### config.mk
export PLATFORM = ihp-sg13g2
export DESIGN_NAME = reg_fwd_unit
export DESIGN_NICKNAME = d
export VERILOG_FILES = /design/src/rtl/reg_fwd_unit.sv
export SDC_FILE = /design/constraint.sdc
export NUM_CORES = 1
export LEC_CHECK = 0
export BUFFER_PORTS_ARGS = -buffer_cell sg13g2_buf_4
export CAP_MARGIN = 10
export CORE_ASPECT_RATIO = 1.75
export CORE_MARGIN = 20
export CORE_UTILIZATION = 56
export CTS_CLUSTER_DIAMETER = 100
export DETAILED_ROUTE_END_ITERATION = 10
export HOLD_SLACK_MARGIN = 0.1
export PLACE_DENSITY = 0.89
export SLEW_MARGIN = 20
export SYNTH_ARGS = -nofsm -noshare
export SYNTH_HDL_FRONTEND = slang
export SYNTH_SLANG_ARGS = --single-unit
export TNS_END_PERCENT = 30
### constraint.sdc
create_clock -name clk -period 2.95 [get_ports clk]
set_clock_uncertainty 0.05 [all_clocks]
set_input_delay 0.295 -clock clk [delete_from_list [all_inputs] [get_ports clk]]
set_output_delay 0.295 -clock clk [all_outputs]
set_load 0.1 [all_outputs]
### src/rtl/reg_fwd_unit.sv
// reg_fwd_unit
//   Operand forwarding and load-use interlock for the decode stage.
//   Each read port resolves its operand from (in priority order) x0, the
//   youngest matching forwarding source, its own hold buffer, or the
//   register file. A matching source whose data is not yet ready raises
//   a hazard; a small FSM counts consecutive stall cycles and raises a
//   sticky timeout when the count reaches STALL_MAX.
//
// Ports
//   clk, rst_n       clock, asynchronous active-low reset
//   flush_i          pipeline flush: clears FSM/counter and hold buffers
//   id_valid_i       valid instruction in decode
//   ext_stall_i      decode frozen by some other hazard source
//   src_wr_en_i      per-source write enable        [NUM_SRC]
//   src_wr_addr_i    per-source destination reg     [NUM_SRC*REG_AW]
//   src_wr_data_i    per-source write data          [NUM_SRC*DW]
//   src_rdy_i        per-source data valid (0 = load in flight)
//   rd_addr_i        decode read addresses          [NUM_RD*REG_AW]
//   rd_data_i        register file read data        [NUM_RD*DW]
//   rd_data_o        resolved operands              [NUM_RD*DW]
//   rd_addr_o        read address, 0 when forwarded/held/x0
//   stall_o          load-use interlock request (combinational)
//   timeout_o        sticky: stall count reached STALL_MAX
module reg_fwd_unit #(
  parameter int unsigned NUM_RD    = 2,
  parameter int unsigned NUM_SRC   = 2,
  parameter int unsigned REG_AW    = 5,
  parameter int unsigned DW        = 32,
  parameter int unsigned STALL_MAX = 8
) (
  input  logic                      clk,
  input  logic                      rst_n,
  input  logic                      flush_i,
  input  logic                      id_valid_i,
  input  logic                      ext_stall_i,
  input  logic [NUM_SRC-1:0]        src_wr_en_i,
  input  logic [NUM_SRC*REG_AW-1:0] src_wr_addr_i,
  input  logic [NUM_SRC*DW-1:0]     src_wr_data_i,
  input  logic [NUM_SRC-1:0]        src_rdy_i,
  input  logic [NUM_RD*REG_AW-1:0]  rd_addr_i,
  input  logic [NUM_RD*DW-1:0]      rd_data_i,
  output logic [NUM_RD*DW-1:0]      rd_data_o,
  output logic [NUM_RD*REG_AW-1:0]  rd_addr_o,
  output logic                      stall_o,
  output logic                      timeout_o
);

  typedef enum logic {IDLE, STALL} state_t;

  state_t            state_q, state_d;
  logic [7:0]        cnt_q, cnt_d;
  logic              timeout_q;

  logic [NUM_RD-1:0] hold_vld_q;
  logic [REG_AW-1:0] hold_addr_q [NUM_RD];
  logic [DW-1:0]     hold_data_q [NUM_RD];

  logic [NUM_RD-1:0] port_hz;
  logic [NUM_RD-1:0] port_live;
  logic [REG_AW-1:0] p_addr;
  logic              hit;
  logic              hz;
  logic              id_adv;

  // Operand selection. Outputs default to zero, which already covers the
  // x0 case and the forced-zero address for forwarded/held operands.
  always_comb begin
    rd_data_o = '0;
    rd_addr_o = '0;
    port_hz   = '0;
    port_live = '0;
    p_addr    = '0;
    hit       = 1'b0;
    for (int unsigned p = 0; p < NUM_RD; p++) begin
      p_addr = rd_addr_i[p*REG_AW +: REG_AW];
      hit    = (p_addr == '0);
      for (int unsigned s = 0; s < NUM_SRC; s++) begin
        if (!hit && src_wr_en_i[s] &&
            (src_wr_addr_i[s*REG_AW +: REG_AW] == p_addr)) begin
          hit                   = 1'b1;
          rd_data_o[p*DW +: DW] = src_wr_data_i[s*DW +: DW];
          port_hz[p]            = ~src_rdy_i[s];
          port_live[p]          = src_rdy_i[s];
        end
      end
      if (!hit && hold_vld_q[p] && (hold_addr_q[p] == p_addr)) begin
        hit                   = 1'b1;
        rd_data_o[p*DW +: DW] = hold_data_q[p];
      end
      if (!hit) begin
        rd_data_o[p*DW +: DW]         = rd_data_i[p*DW +: DW];
        rd_addr_o[p*REG_AW +: REG_AW] = p_addr;
      end
    end
  end

  assign hz        = id_valid_i & (|port_hz);
  assign stall_o   = hz;
  assign id_adv    = id_valid_i & ~hz & ~ext_stall_i;
  assign timeout_o = timeout_q;

  always_comb begin
    state_d = state_q;
    cnt_d   = cnt_q;
    unique case (state_q)
      IDLE: begin
        if (hz && !flush_i) begin
          state_d = STALL;
          cnt_d   = 8'd1;
        end else begin
          cnt_d   = '0;
        end
      end
      STALL: begin
        if (flush_i || !hz) begin
          state_d = IDLE;
          cnt_d   = '0;
        end else if (cnt_q != 8'(STALL_MAX)) begin
          cnt_d   = cnt_q + 8'd1;
        end
      end
      default: begin
        state_d = IDLE;
        cnt_d   = '0;
      end
    endcase
  end

  always_ff @(posedge clk or negedge rst_n) begin
    if (!rst_n) begin
      state_q   <= IDLE;
      cnt_q     <= '0;
      timeout_q <= 1'b0;
    end else begin
      state_q   <= state_d;
      cnt_q     <= cnt_d;
      timeout_q <= timeout_q | (cnt_d == 8'(STALL_MAX));
    end
  end

  // Address-mismatch clearing refers to the buffer's current contents; a
  // capture in the same cycle installs the new address, so only flush and
  // id_adv take precedence over capture (id_adv and capture are exclusive).
  always_ff @(posedge clk or negedge rst_n) begin
    if (!rst_n) begin
      hold_vld_q <= '0;
      for (int unsigned p = 0; p < NUM_RD; p++) begin
        hold_addr_q[p] <= '0;
        hold_data_q[p] <= '0;
      end
    end else begin
      for (int unsigned p = 0; p < NUM_RD; p++) begin
        if (flush_i || id_adv) begin
          hold_vld_q[p] <= 1'b0;
        end else if (ext_stall_i && !hz && port_live[p]) begin
          hold_vld_q[p]  <= 1'b1;
          hold_addr_q[p] <= rd_addr_i[p*REG_AW +: REG_AW];
          hold_data_q[p] <= rd_data_o[p*DW +: DW];
        end else if (hold_vld_q[p] &&
                     (hold_addr_q[p] != rd_addr_i[p*REG_AW +: REG_AW])) begin
          hold_vld_q[p] <= 1'b0;
        end
      end
    end
  end

endmodule

==> results by group, run 1 <==
Power and ir drop
  • Power density over the cells: 269 nW/um2
  • Leak: 359 nW
  • Maximum VDD drop: 7.07 mV
  • Final Power: 3.75 mW

Layout
  • Final #Nets: 1016
  • Layout area overhead: 38.9%
  • Share of layout cells above drive strength 1: 0.303
  • Antenna diodes: 0
  • Post-Layout Cell Count: 867
  • Core Util, Final: 0.796
  • Filler cells: 674
  • Post-route cell area: 14000 um2
  • Multi-input gate area: 4870 um2
  • Register area: 4210 um2

Setup path
  • Worst endpoint required time: 2.61 ns
  • Reg-to-reg slack, setup: 0.94 ns
  • WP data arrival: 2.21 ns
  • Crit-path max FO: 8
  • Startpoint types: flop
  • CP cell instances: xor2_1, nor4_1, and3_1, nand3b_1, buf_1, buf_2, o21ai_1, buf_4
  • Max stage delay cell, worst path: nand3b_1
  • Worst setup path start: hold_addr_q[5]$_DFFE_PN0P_
  • FF-to-FF Start: hold_addr_q[5]$_DFFE_PN0P_
  • Kind of critical path: flop to output port
  • Max incr delay on CP: 0.39 ns
  • Critical Path End Type: output port

Detailed routing
  • WL final: 30000 um
  • 1st-pass router iterations: 5
  • Final ANT Viol Nets: 0
  • Via count: 5816
  • Vias/cell: 6.71
  • Post-route DRC violation count: 0
  • Routed len/inst: 34.6 um
  • Initial DRC Count: 425

Floorplanning
  • Tapcells: 0
  • # rows: 46
  • Area of the core: 17500 um2
  • Die Area: 30700 um2
  • Die Wd: 141 um
  • Io pins: 233
  • Die Height: 217 um
  • Initial Util: 0.573

STA
  • Worst Slack Setup Final: 0.399 ns
  • RSZ-0062 raised after global routing: no
  • Setup-failing EPs final: 0
  • TNS Setup: 0 ns
  • Worst-Margin Slew: 0.457 ns
  • Achievable Freq: 392 MHz
  • Final period util: 0.865
  • Max-slew violation count: 0
  • Pins over their fanout limit: 1
  • Relative slew margins: 0.818
  • Fin crit period: 2.55 ns
  • Final hold vios: 0
  • Fin Hold WS: 0.149 ns

CTS
  • # clock sinks: 86
  • Post-CTS Resized: 0
  • H-tree levels: 4
  • Cts bufs inserted: 17
  • Hold_buf cts: 0
  • Root buf cell: buf_8
  • Clock Path Buffers: 2
  • Clock slew at reported path FFs: 0.03 ns
  • Postcts setup bufs: 0
  • Skew-Pair Late Insertion Delay: 0.29 ns
  • CTS tree: done

Placement
  • Buffers on Ports: 232
  • Area after DPL: 13200 um2
  • Detailed-placement wirelength estimate: 24700 um
  • RD Place Congestion: 0.609
  • Post-placement setup slack: 0.478 ns
  • Placed cells: 840

Yosys
  • Dominant cell type by area after synthesis: dfrbpq_1
  • Post-synth cell types: 27
  • Mapped Area: 10000 um2
  • Post-synthesis mux area share: 0.134
  • Flops & latches, synth: 86
  • Ys Warns: 1
  • Main combinational cell family by area after synthesis: simple AND/OR/NAND/NOR gates
  • Ranking of synthesized cells by area: dfrbpq_1 42%, mux2_1 13%, nand2_1 5.1%, a221oi_1 4.9%, and2_1 4.5%
  • Xor/xnor share of the synthesized area: 0.0506
  • Synthesized net count: 751
  • Avg Synthesized Cell Area: 16.9 um2
  • Cells after Synth: 594
  • Simple-gate share of the synthesized area: 0.173
  • Seq/Total Area, Yosys: 0.419
  • Complex-gate fraction of the synthesized area: 0.127
  • Share of the synthesized area in the top cell type: 0.419

Global route
  • GRT Total Usage: 0.131
  • Antenna violations before repair: 0
  • First-pass GRT wire length: 43500 um
  • Vias in the first global route: 5689
  • Grt total ovfl: 0
  • Largest net degree at the start of global routing: 17

Flow run
  • MaxCap Viol Count: 0

Run status
  • Status: complete, but fails checks
  • Failing checks: max-fanout violations

Hold path
  • Hold crit path type: input port to asynchronous set/reset pin
==> registers in the layout, summed over array words and instances (netlist names) <==
name         count
hold_data_q     64
timeout_o        1
state_q          1
cnt_q            8
hold_addr_q     10
hold_vld_q       2
==> kinds of logic after synthesis <==
logic type / Yosys count
flip-flops: 86
XOR/XNOR: 35
buffers and inverters: 92
AO/OA/AOI/OAI: 112
multiplexers: 74
AND/OR/NAND/NOR: 195
==> routing by layer <==
metal | up-vias | global-route usage | wire length (um) | part of all wire
Metal1 | 2712 | - | - | -
Metal2 | 2732 | 0.354 | 15500 | 0.52
Metal3 | 370 | 0.177 | 11900 | 0.40
Metal4 | 2 | 0.0121 | 2620 | 0.087
Metal5 | - | 0 | 7 | 0.00023
==> cell type report <==
class	count	share of cell area
sequential	86	0.302
clock inverter	10	0.00390
clock buffer	17	0.0537
timing repair buffer	299	0.277
inverter	39	0.0152
multi-input combinational	416	0.349
==> power by group <==
group          switching (mW)  internal (mW)  total, mW
Sequential             0.0433           1.75       1.79
Combinational           0.461          0.286      0.747
Clock                   0.391          0.822       1.21
==> worst max-delay path, delay by kind of cell, from the launching register on <==
family	cells	cell delay, ns
XOR/XNOR	1	0.10
buffers and inverters	3	0.64
AO/OA/AOI/OAI	1	0.18
AND/OR/NAND/NOR	3	0.80
flip-flops	1	0.18
==> placed cells by master, fill, tap and decap left out, types with 6 or more instances in the layout <==
master | netlist | final
a221oi_1 | 34 | 34
a22oi_1 | 36 | 36
dfrbpq_1 | 86 | 86
buf_16 | 6 | 16
inv_1 | 39 | 49
and2_1 | 50 | 50
buf_2 | 7 | 6
buf_1 | 28 | 61
xor2_1 | 28 | 28
nor4_2 | 6 | 6
nand2_1 | 70 | 70
mux2_1 | 74 | 74
nor4_1 | 6 | 6
buf_4 | 7 | 232
nor2_1 | 12 | 12
o21ai_1 | 40 | 40
nand3_1 | 38 | 38
xnor2_1 | 7 | 7
==> cells in the mapped netlist <==
| library cell | number |
|---|---|
| dfrbpq_1 | 86 |
| mux2_1 | 74 |
| nand2_1 | 70 |
| and2_1 | 50 |
| o21ai_1 | 40 |
| inv_1 | 39 |
| nand3_1 | 38 |
| a22oi_1 | 36 |
| a221oi_1 | 34 |
| buf_1 | 28 |
| xor2_1 | 28 |
| nor2_1 | 12 |
| buf_2 | 7 |
| buf_4 | 7 |
| xnor2_1 | 7 |
| buf_16 | 6 |
| nor4_1 | 6 |
| nor4_2 | 6 |
| buf_8 | 5 |
| and3_1 | 4 |
| or3_1 | 3 |
| a21oi_2 | 2 |
| or2_1 | 2 |
| nand2b_1 | 1 |
| nand3b_1 | 1 |
| nand4_1 | 1 |
| nor3_1 | 1 |
==> final timing paths <==
| check | endpoint | depth (start not counted) |
|---|---|---|
| hold / removal | hold_data_q[46]$_DFFE_PN0P_ | 1 |
| min in group clk | hold_addr_q[8]$_DFFE_PN0P_ | 2 |
| max in group asynchronous | hold_addr_q[2]$_DFFE_PN0P_ | 4 |
| setup / recovery | rd_data_o[30] | 8 |
| setup reg to reg | hold_data_q[62]$_DFFE_PN0P_ | 8 |
| hold reg to reg | timeout_o$_DFF_PN0_ | 2 |
(Power assumes the default switching activity.)
==> inputs of run 2 (changes only) <==
--- a/config.mk
+++ b/config.mk
@@ -9,11 +9,11 @@
 export CAP_MARGIN = 10
 export CORE_ASPECT_RATIO = 1.75
 export CORE_MARGIN = 20
-export CORE_UTILIZATION = 56
+export CORE_UTILIZATION = 52
 export CTS_CLUSTER_DIAMETER = 100
 export DETAILED_ROUTE_END_ITERATION = 10
 export HOLD_SLACK_MARGIN = 0.1
-export PLACE_DENSITY = 0.89
+export PLACE_DENSITY = 0.83
 export SLEW_MARGIN = 20
 export SYNTH_ARGS = -nofsm -noshare
 export SYNTH_HDL_FRONTEND = slang
==> constraint.sdc (replaced) <==
create_clock -name clk -period 2.6 [get_ports clk]
set_clock_uncertainty 0.05 [all_clocks]
set_input_delay 0.26 -clock clk [delete_from_list [all_inputs] [get_ports clk]]
set_output_delay 0.26 -clock clk [all_outputs]
set_load 0.1 [all_outputs]
==> results by group, run 2 (synthesized netlist as in run 1, its figures left out) <==
Run status
  • Status: complete, but fails checks
  • Failing checks: max-fanout violations

Layout
  • Regs by FF count: hold_data_q x64, hold_addr_q x10, cnt_q x8
  • Most common cell after layout, fill and taps aside: buf_4
  • Max FFs per register: 64 (unchanged)
  • Core Util, Final: 0.753 (-0.0431)
  • Final #Nets: 1019 (+0.30%)
  • Layout area overhead: 39.4%
  • Antenna diodes: 0 (unchanged)
  • Commonest cells after routing, fill and taps aside: 234 x buf_4, 86 x dfrbpq_1, 74 x mux2_1
  • Most flop-heavy register: hold_data_q
  • Share of layout cells above drive strength 1: 0.305 (+0.00125)
  • Filler cells: 777 (+15%)

CTS
  • CTS tree: done
  • Clock Path Buffers: 2 (unchanged)
  • Post-CTS Resized: 0 (unchanged)
  • # clock sinks: 86 (unchanged)
  • Skew-Pair Late Insertion Delay: 0.30 ns (about the same)
  • Clock slew at reported path FFs: 0.03 ns (about the same)
  • Postcts setup bufs: 0 (unchanged)
  • Root buf cell: buf_8
  • Cts bufs inserted: 17 (unchanged)
  • H-tree levels: 4 (unchanged)
  • Hold_buf cts: 1 (+1)

Floorplanning
  • Initial Util: 0.541 (-0.0328)
  • Die Area: 32500 um2 (+5.9%)
  • Tapcells: 0 (unchanged)
  • Area of the core: 18600 um2 (+6.1%)
  • Die Height: 224 um (+3.1%)
  • Io pins: 233 (unchanged)
  • Die Wd: 145 um (+2.7%)
  • # rows: 47 (+2.2%)

STA
  • Relative slew margins: 0.865 (+0.0467)
  • TNS Setup: 0 ns (unchanged)
  • Achievable Freq: 433 MHz
  • Setup-failing EPs final: 0 (unchanged)
  • Fin crit period: 2.31 ns
  • RSZ-0062 raised after global routing: no
  • Pins over their fanout limit: 1 (unchanged)
  • Final period util: 0.888
  • Worst-Margin Slew: 0.340 ns (-0.117 ns)
  • Max-slew violation count: 0 (unchanged)
  • Final hold vios: 0 (unchanged)

Flow run
  • MaxCap Viol Count: 0 (unchanged)

Setup path
  • Critical Path End Type: output port
  • Worst endpoint required time: 2.29 ns (-0.32 ns)
  • Kind of critical path: flop to output port
  • Crit-path max FO: 8 (unchanged)
  • Worst reg2reg path depth: 8 (unchanged)
  • Startpoint types: flop
  • WP data arrival: 2.00 ns (-0.21 ns)

Placement
  • RD Place Congestion: 0.643 (+5.7%)
  • Detailed-placement wirelength estimate: 24500 um (-0.80%)
  • Buffers on Ports: 232 (unchanged)

Detailed routing
  • Routed len/inst: 33.0 um (-4.5%)
  • Final ANT Viol Nets: 0 (unchanged)
  • Metal4 WL post-DR: 1380 um (-47%)
  • Post-route DRC violation count: 0 (unchanged)
  • WL final: 28700 um (-4.2%)
  • Via count: 5521 (-5.1%)
  • Metal2 Wirelength: 14900 um (-3.9%)
  • Initial DRC Count: 294 (-31%)
  • Vias/cell: 6.35 (-5.4%)
  • WL Metal3: 12400 um (+5.0%)
  • 1st-pass router iterations: 4 (-1)

Global route
  • First-pass GRT wire length: 42300 um (-2.7%)
  • Metal2 GRT Util: 0.303 (-0.0515)
  • Grt total ovfl: 0 (unchanged)
  • Antenna violations before repair: 0 (unchanged)
  • Grt Metal3 use: 0.179 (+0.00159)
  • Vias in the first global route: 5689 (unchanged)
  • Metal4 Resource Use GR: 0.00857 (-0.00352)
  • GRT Total Usage: 0.119 (-0.0119)
  • Grt peak-use layer: Metal2
  • Largest net degree at the start of global routing: 17 (unchanged)

Hold path
  • Hold crit path type: input port to flop
  • Hold Path Stages: 2

Power and ir drop
  • Final Power: 4.22 mW (+13%)
  • Maximum VDD drop: 3.28 mV (-54%)
  • Leak: 418 nW (+17%)
  • Power density over the cells: 302 nW/um2 (+12%)
run 2: cell type report:
class	instances	area [um2]	area share
Clock inverter	10	54.4	0.00389
Inverter	39	212	0.0152
Clock buffer	17	749	0.0535
Sequential cell	86	4210	0.301
Timing Repair Buffer	302	3910	0.279
Multi-Input combinational cell	416	4870	0.347
run 2: per-stage QoR:
stage / hold slack [ns] / instance area (um2) / setup WS, ns / std cells
5_1_grt: 0.117 / 14000 / 0.0859 / 870
2_1_floorplan: 0.233 / 10100 / 0.0219 / 594
6_report: 0.136 / 14000 / 0.291 / 870
3_5_place_dp: 0.227 / 13200 / 0.336 / 842
4_1_cts: 0.119 / 14000 / 0.266 / 870
3_3_place_gp: 0.227 / 13200 / 0.407 / 842
run 2: worst max-delay path, cell delays in order (launching register included):
cell and delay, ns:
dfrbpq_1 0.18, xor2_1 0.10, nor4_1 0.23, and3_1 0.18, nand3b_1 0.24, buf_4 0.18, buf_1 0.18, o21ai_1 0.18
buf_4 0.22
run 2: power by group:
part	internal, mW	switching, mW
Combinational	0.325	0.513
Clock	0.932	0.424
Sequential	1.98	0.0479
run 2: layer usage:
metal / up-vias / part of all wire
Metal5: - / 0
Metal4: 0 / 0.048
Metal3: 210 / 0.43
Metal2: 2599 / 0.52
Metal1: 2712 / -
run 2: path summary, 6_finish.rpt:
check | from | to | slack (ns)
setup / recovery | hold_addr_q[5]$_DFFE_PN0P_ | rd_data_o[30] | 0.29
hold / removal | rd_addr_i[3] | hold_addr_q[8]$_DFFE_PN0P_ | 0.14
setup reg to reg | hold_addr_q[5]$_DFFE_PN0P_ | hold_data_q[62]$_DFFE_PN0P_ | 0.82
hold reg to reg | timeout_o$_DFF_PN0_ | timeout_o$_DFF_PN0_ | 0.23
max in group asynchronous | rst_n | hold_addr_q[0]$_DFFE_PN0P_ | 1.20
min in group asynchronous | rst_n | hold_data_q[44]$_DFFE_PN0P_ | 0.48
==> inputs of run 3 (changes only) <==
==> config.mk (replaced) <==
export PLATFORM = ihp-sg13g2
export DESIGN_NAME = reg_fwd_unit
export DESIGN_NICKNAME = d
export VERILOG_FILES = /design/src/rtl/reg_fwd_unit.sv
export SDC_FILE = /design/constraint.sdc
export NUM_CORES = 1
export LEC_CHECK = 0
export CAP_MARGIN = 10
export CELL_PAD_IN_SITES_DETAIL_PLACEMENT = 1
export CELL_PAD_IN_SITES_GLOBAL_PLACEMENT = 1
export CORE_ASPECT_RATIO = 1.75
export CORE_MARGIN = 20
export CORE_UTILIZATION = 49
export CTS_CLUSTER_DIAMETER = 30
export DETAILED_ROUTE_END_ITERATION = 10
export DONT_BUFFER_PORTS = 1
export HOLD_SLACK_MARGIN = 0.1
export PLACE_DENSITY_LB_ADDON = 0.1
export SLEW_MARGIN = 20
export SYNTH_ARGS = -nofsm -noshare
export SYNTH_HDL_FRONTEND = slang
export SYNTH_SLANG_ARGS = --single-unit
export TNS_END_PERCENT = 30
==> results by group, run 3 (synthesized netlist as in run 1, its figures left out) <==
Detailed routing
  • Metal2 Wirelength: 13800 um (-7.7%)
  • Vias/cell: 7.00 (+10%)
  • Final ANT Viol Nets: 0 (unchanged)
  • WL Metal3: 13400 um (+8.0%)
  • Via count: 5038 (-8.7%)
  • WL final: 28400 um (-1.2%)
  • 1st-pass router iterations: 5 (+1)
  • Post-route DRC violation count: 0 (unchanged)
  • Metal4 WL post-DR: 1190 um (-14%)
  • Routed len/inst: 39.4 um (+19%)
  • Initial DRC Count: 269 (-8.5%)

Power and ir drop
  • Switching fraction of total power: 0.234 (+0.000870)
  • Reg power frac: 0.494 (+0.013)
  • Clock power share: 0.333 (+0.012)
  • Power density over the cells: 343 nW/um2 (+14%)
  • Internal power: 3.15 mW (-2.8%)
  • Maximum VDD drop: 3.42 mV (+4.0%)
  • Leak: 521 nW (+25%)
  • Logic gate share of total power: 0.173 (-0.025)
  • Sw Pwr: 961 uW (-2.3%)

Hold path
  • Hold crit path type: input port to flop

Setup path
  • WP data arrival: 1.96 ns (-0.04 ns)
  • Max incr delay on CP: 0.23 ns (about the same)
  • Max stage delay cell, worst path: buf_2
  • Startpoint types: flop
  • Kind of critical path: flop to output port
  • Worst endpoint required time: 2.29 ns (about the same)
  • CP cell instances: xor2_1, nor4_1, nand3_1, and3_1, buf_1, buf_1, nand2_1, nand3_1, buf_2
  • Crit-path max FO: 8 (unchanged)
  • Critical Path End Type: output port

Run status
  • Failing checks: max-fanout violations
  • Status: complete, but fails checks

Placement
  • Detailed-placement wirelength estimate: 22400 um (-8.6%)
  • Buffers on Ports: 0 (-100%)
  • Placed cells: 665 (-21%)
  • RD Place Congestion: 0.635 (-1.2%)
  • Post-placement setup slack: 0.301 ns (-0.0350 ns)

Layout
  • Commonest cells after routing, fill and taps aside: 86 x dfrbpq_1, 74 x mux2_1, 70 x nand2_1, 70 x buf_1, 50 x and2_1
  • Max FFs per register: 64 (unchanged)
  • Most common cell after layout, fill and taps aside: dfrbpq_1
  • Layout area overhead: 19.1%
  • Share of layout cells above drive strength 1: 0.128 (-0.177)
  • Most flop-heavy register: hold_data_q
  • Regs by FF count: hold_data_q x64, hold_addr_q x10, cnt_q x8
  • Post-Layout Cell Count: 720 (-17%)
  • Antenna diodes: 0 (unchanged)
  • Final #Nets: 869 (-15%)

STA
  • Final period util: 0.875 (-0.0134)
  • Fin crit period: 2.27 ns (-0.0348 ns)
  • Setup-failing EPs final: 0 (unchanged)
  • Final hold vios: 0 (unchanged)
  • TNS Setup: 0 ns (unchanged)
  • Pins over their fanout limit: 1 (unchanged)
  • Worst Slack Setup Final: 0.326 ns (+0.0348 ns)
  • Max-slew violation count: 0 (unchanged)
  • Fin Hold WS: 0.148 ns (+0.0117 ns)
  • Worst-Margin Slew: 0.473 ns (+0.134 ns)
  • RSZ-0062 raised after global routing: no
  • Achievable Freq: 440 MHz (+1.5%)
  • Relative slew margins: 0.811 (-0.0533)

Global route
  • Antenna violations before repair: 0 (unchanged)
  • Vias in the first global route: 5254 (-7.6%)
  • Largest net degree at the start of global routing: 38 (+21)
  • Grt total ovfl: 0 (unchanged)
  • GRT Total Usage: 0.112 (-0.00709)
  • First-pass GRT wire length: 40900 um (-3.3%)

CTS
  • Clock slew at reported path FFs: 0.03 ns (about the same)
  • CTS tree: done
  • Post-CTS Resized: 0 (unchanged)
  • Root buf cell: buf_8
  • Cts bufs inserted: 17 (unchanged)
  • # clock sinks: 86 (unchanged)
  • Clock Path Buffers: 2 (unchanged)
  • Skew-Pair Late Insertion Delay: 0.30 ns (about the same)
  • H-tree levels: 4 (unchanged)

Floorplanning
  • Io pins: 233 (unchanged)
  • Area of the core: 20000 um2 (+7.6%)
  • # rows: 49 (+4.3%)
  • Initial Util: 0.502 (-0.0382)
  • Die Area: 34000 um2 (+4.7%)
  • Tapcells: 0 (unchanged)
  • Die Height: 229 um (+2.5%)
  • Die Wd: 148 um (+2.2%)

Flow run
  • MaxCap Viol Count: 0 (unchanged)
## run 3: changes by cell type in the layout (fill, tap and decap cells not counted), sizes merged
cell,before,now
buf,318,154
dlygate4sd3,1,15
## run 3: what timing repair did
action                                 4_1_cts  5_1_grt
setup buffers                                0        1
setup endpoints to repair                    0       16
endpoints found under the hold margin       48        0
hold buffers                                15        0
## run 3: metal layers
layer	global-route usage	share of wire	up-vias
Metal5	0	0	-
Metal2	0.277	0.48	2466
Metal3	0.177	0.47	171
Metal4	0.00494	0.042	0
Metal1	-	-	2401
## run 3: worst paths after layout
check / startpoint / endpoint / slack [ns] / depth (start not counted)
setup / recovery: hold_addr_q[1]$_DFFE_PN0P_ / rd_data_o[41] / 0.33 / 9
hold / removal: rd_addr_i[4] / hold_vld_q[0]$_DFFE_PN0P_ / 0.15 / 3
setup reg to reg: hold_addr_q[8]$_DFFE_PN0P_ / hold_data_q[51]$_DFFE_PN0P_ / 0.80 / 9
hold reg to reg: hold_data_q[63]$_DFFE_PN0P_ / hold_data_q[63]$_DFFE_PN0P_ / 0.27 / 1
max in group asynchronous: rst_n / hold_data_q[47]$_DFFE_PN0P_ / 1.37 / 4
min in group asynchronous: rst_n / hold_data_q[0]$_DFFE_PN0P_ / 0.49 / 1
## run 3: cell type report
type / count / area, um2
Clock buffer: 17 / 749
Clock inverter: 10 / 54.4
Fill cell: 1284 / 8030
Inverter: 39 / 212
Multi-Input combinational cell: 416 / 4870
Sequential cell: 86 / 4210
Timing Repair Buffer: 152 / 1870
## run 3: per-stage QoR
step | area, um2 | total power, mW | util
final | 12000 | 4.11 | 0.598
after detailed placement | 10800 | 2.72 | 0.540
after global routing | 12000 | 4.23 | 0.598
after CTS | 11900 | 4.12 | 0.593
after floorplan | 10100 | 2.55 | -
after global placement | 10800 | 2.70 | 0.540
## run 3: worst max-delay path: cells and delay by family, from the launching register on
| family | cells | cell delay (ns) |
|---|---|---|
| AND/OR/NAND/NOR | 5 | 0.78 |
| buffers and inverters | 3 | 0.58 |
| flip-flops | 1 | 0.19 |
| XOR/XNOR | 1 | 0.10 |
## run 3: power by group through the flow
stage	Combinational (mW)	Sequential [mW]	Clock [mW]
final	0.712	2.03	1.37
after global routing	0.748	2.04	1.44
after CTS	0.708	2.03	1.38
after detailed placement	0.672	2.05	0
after global placement	0.663	2.04	0
after floorplan	0.518	2.03	0
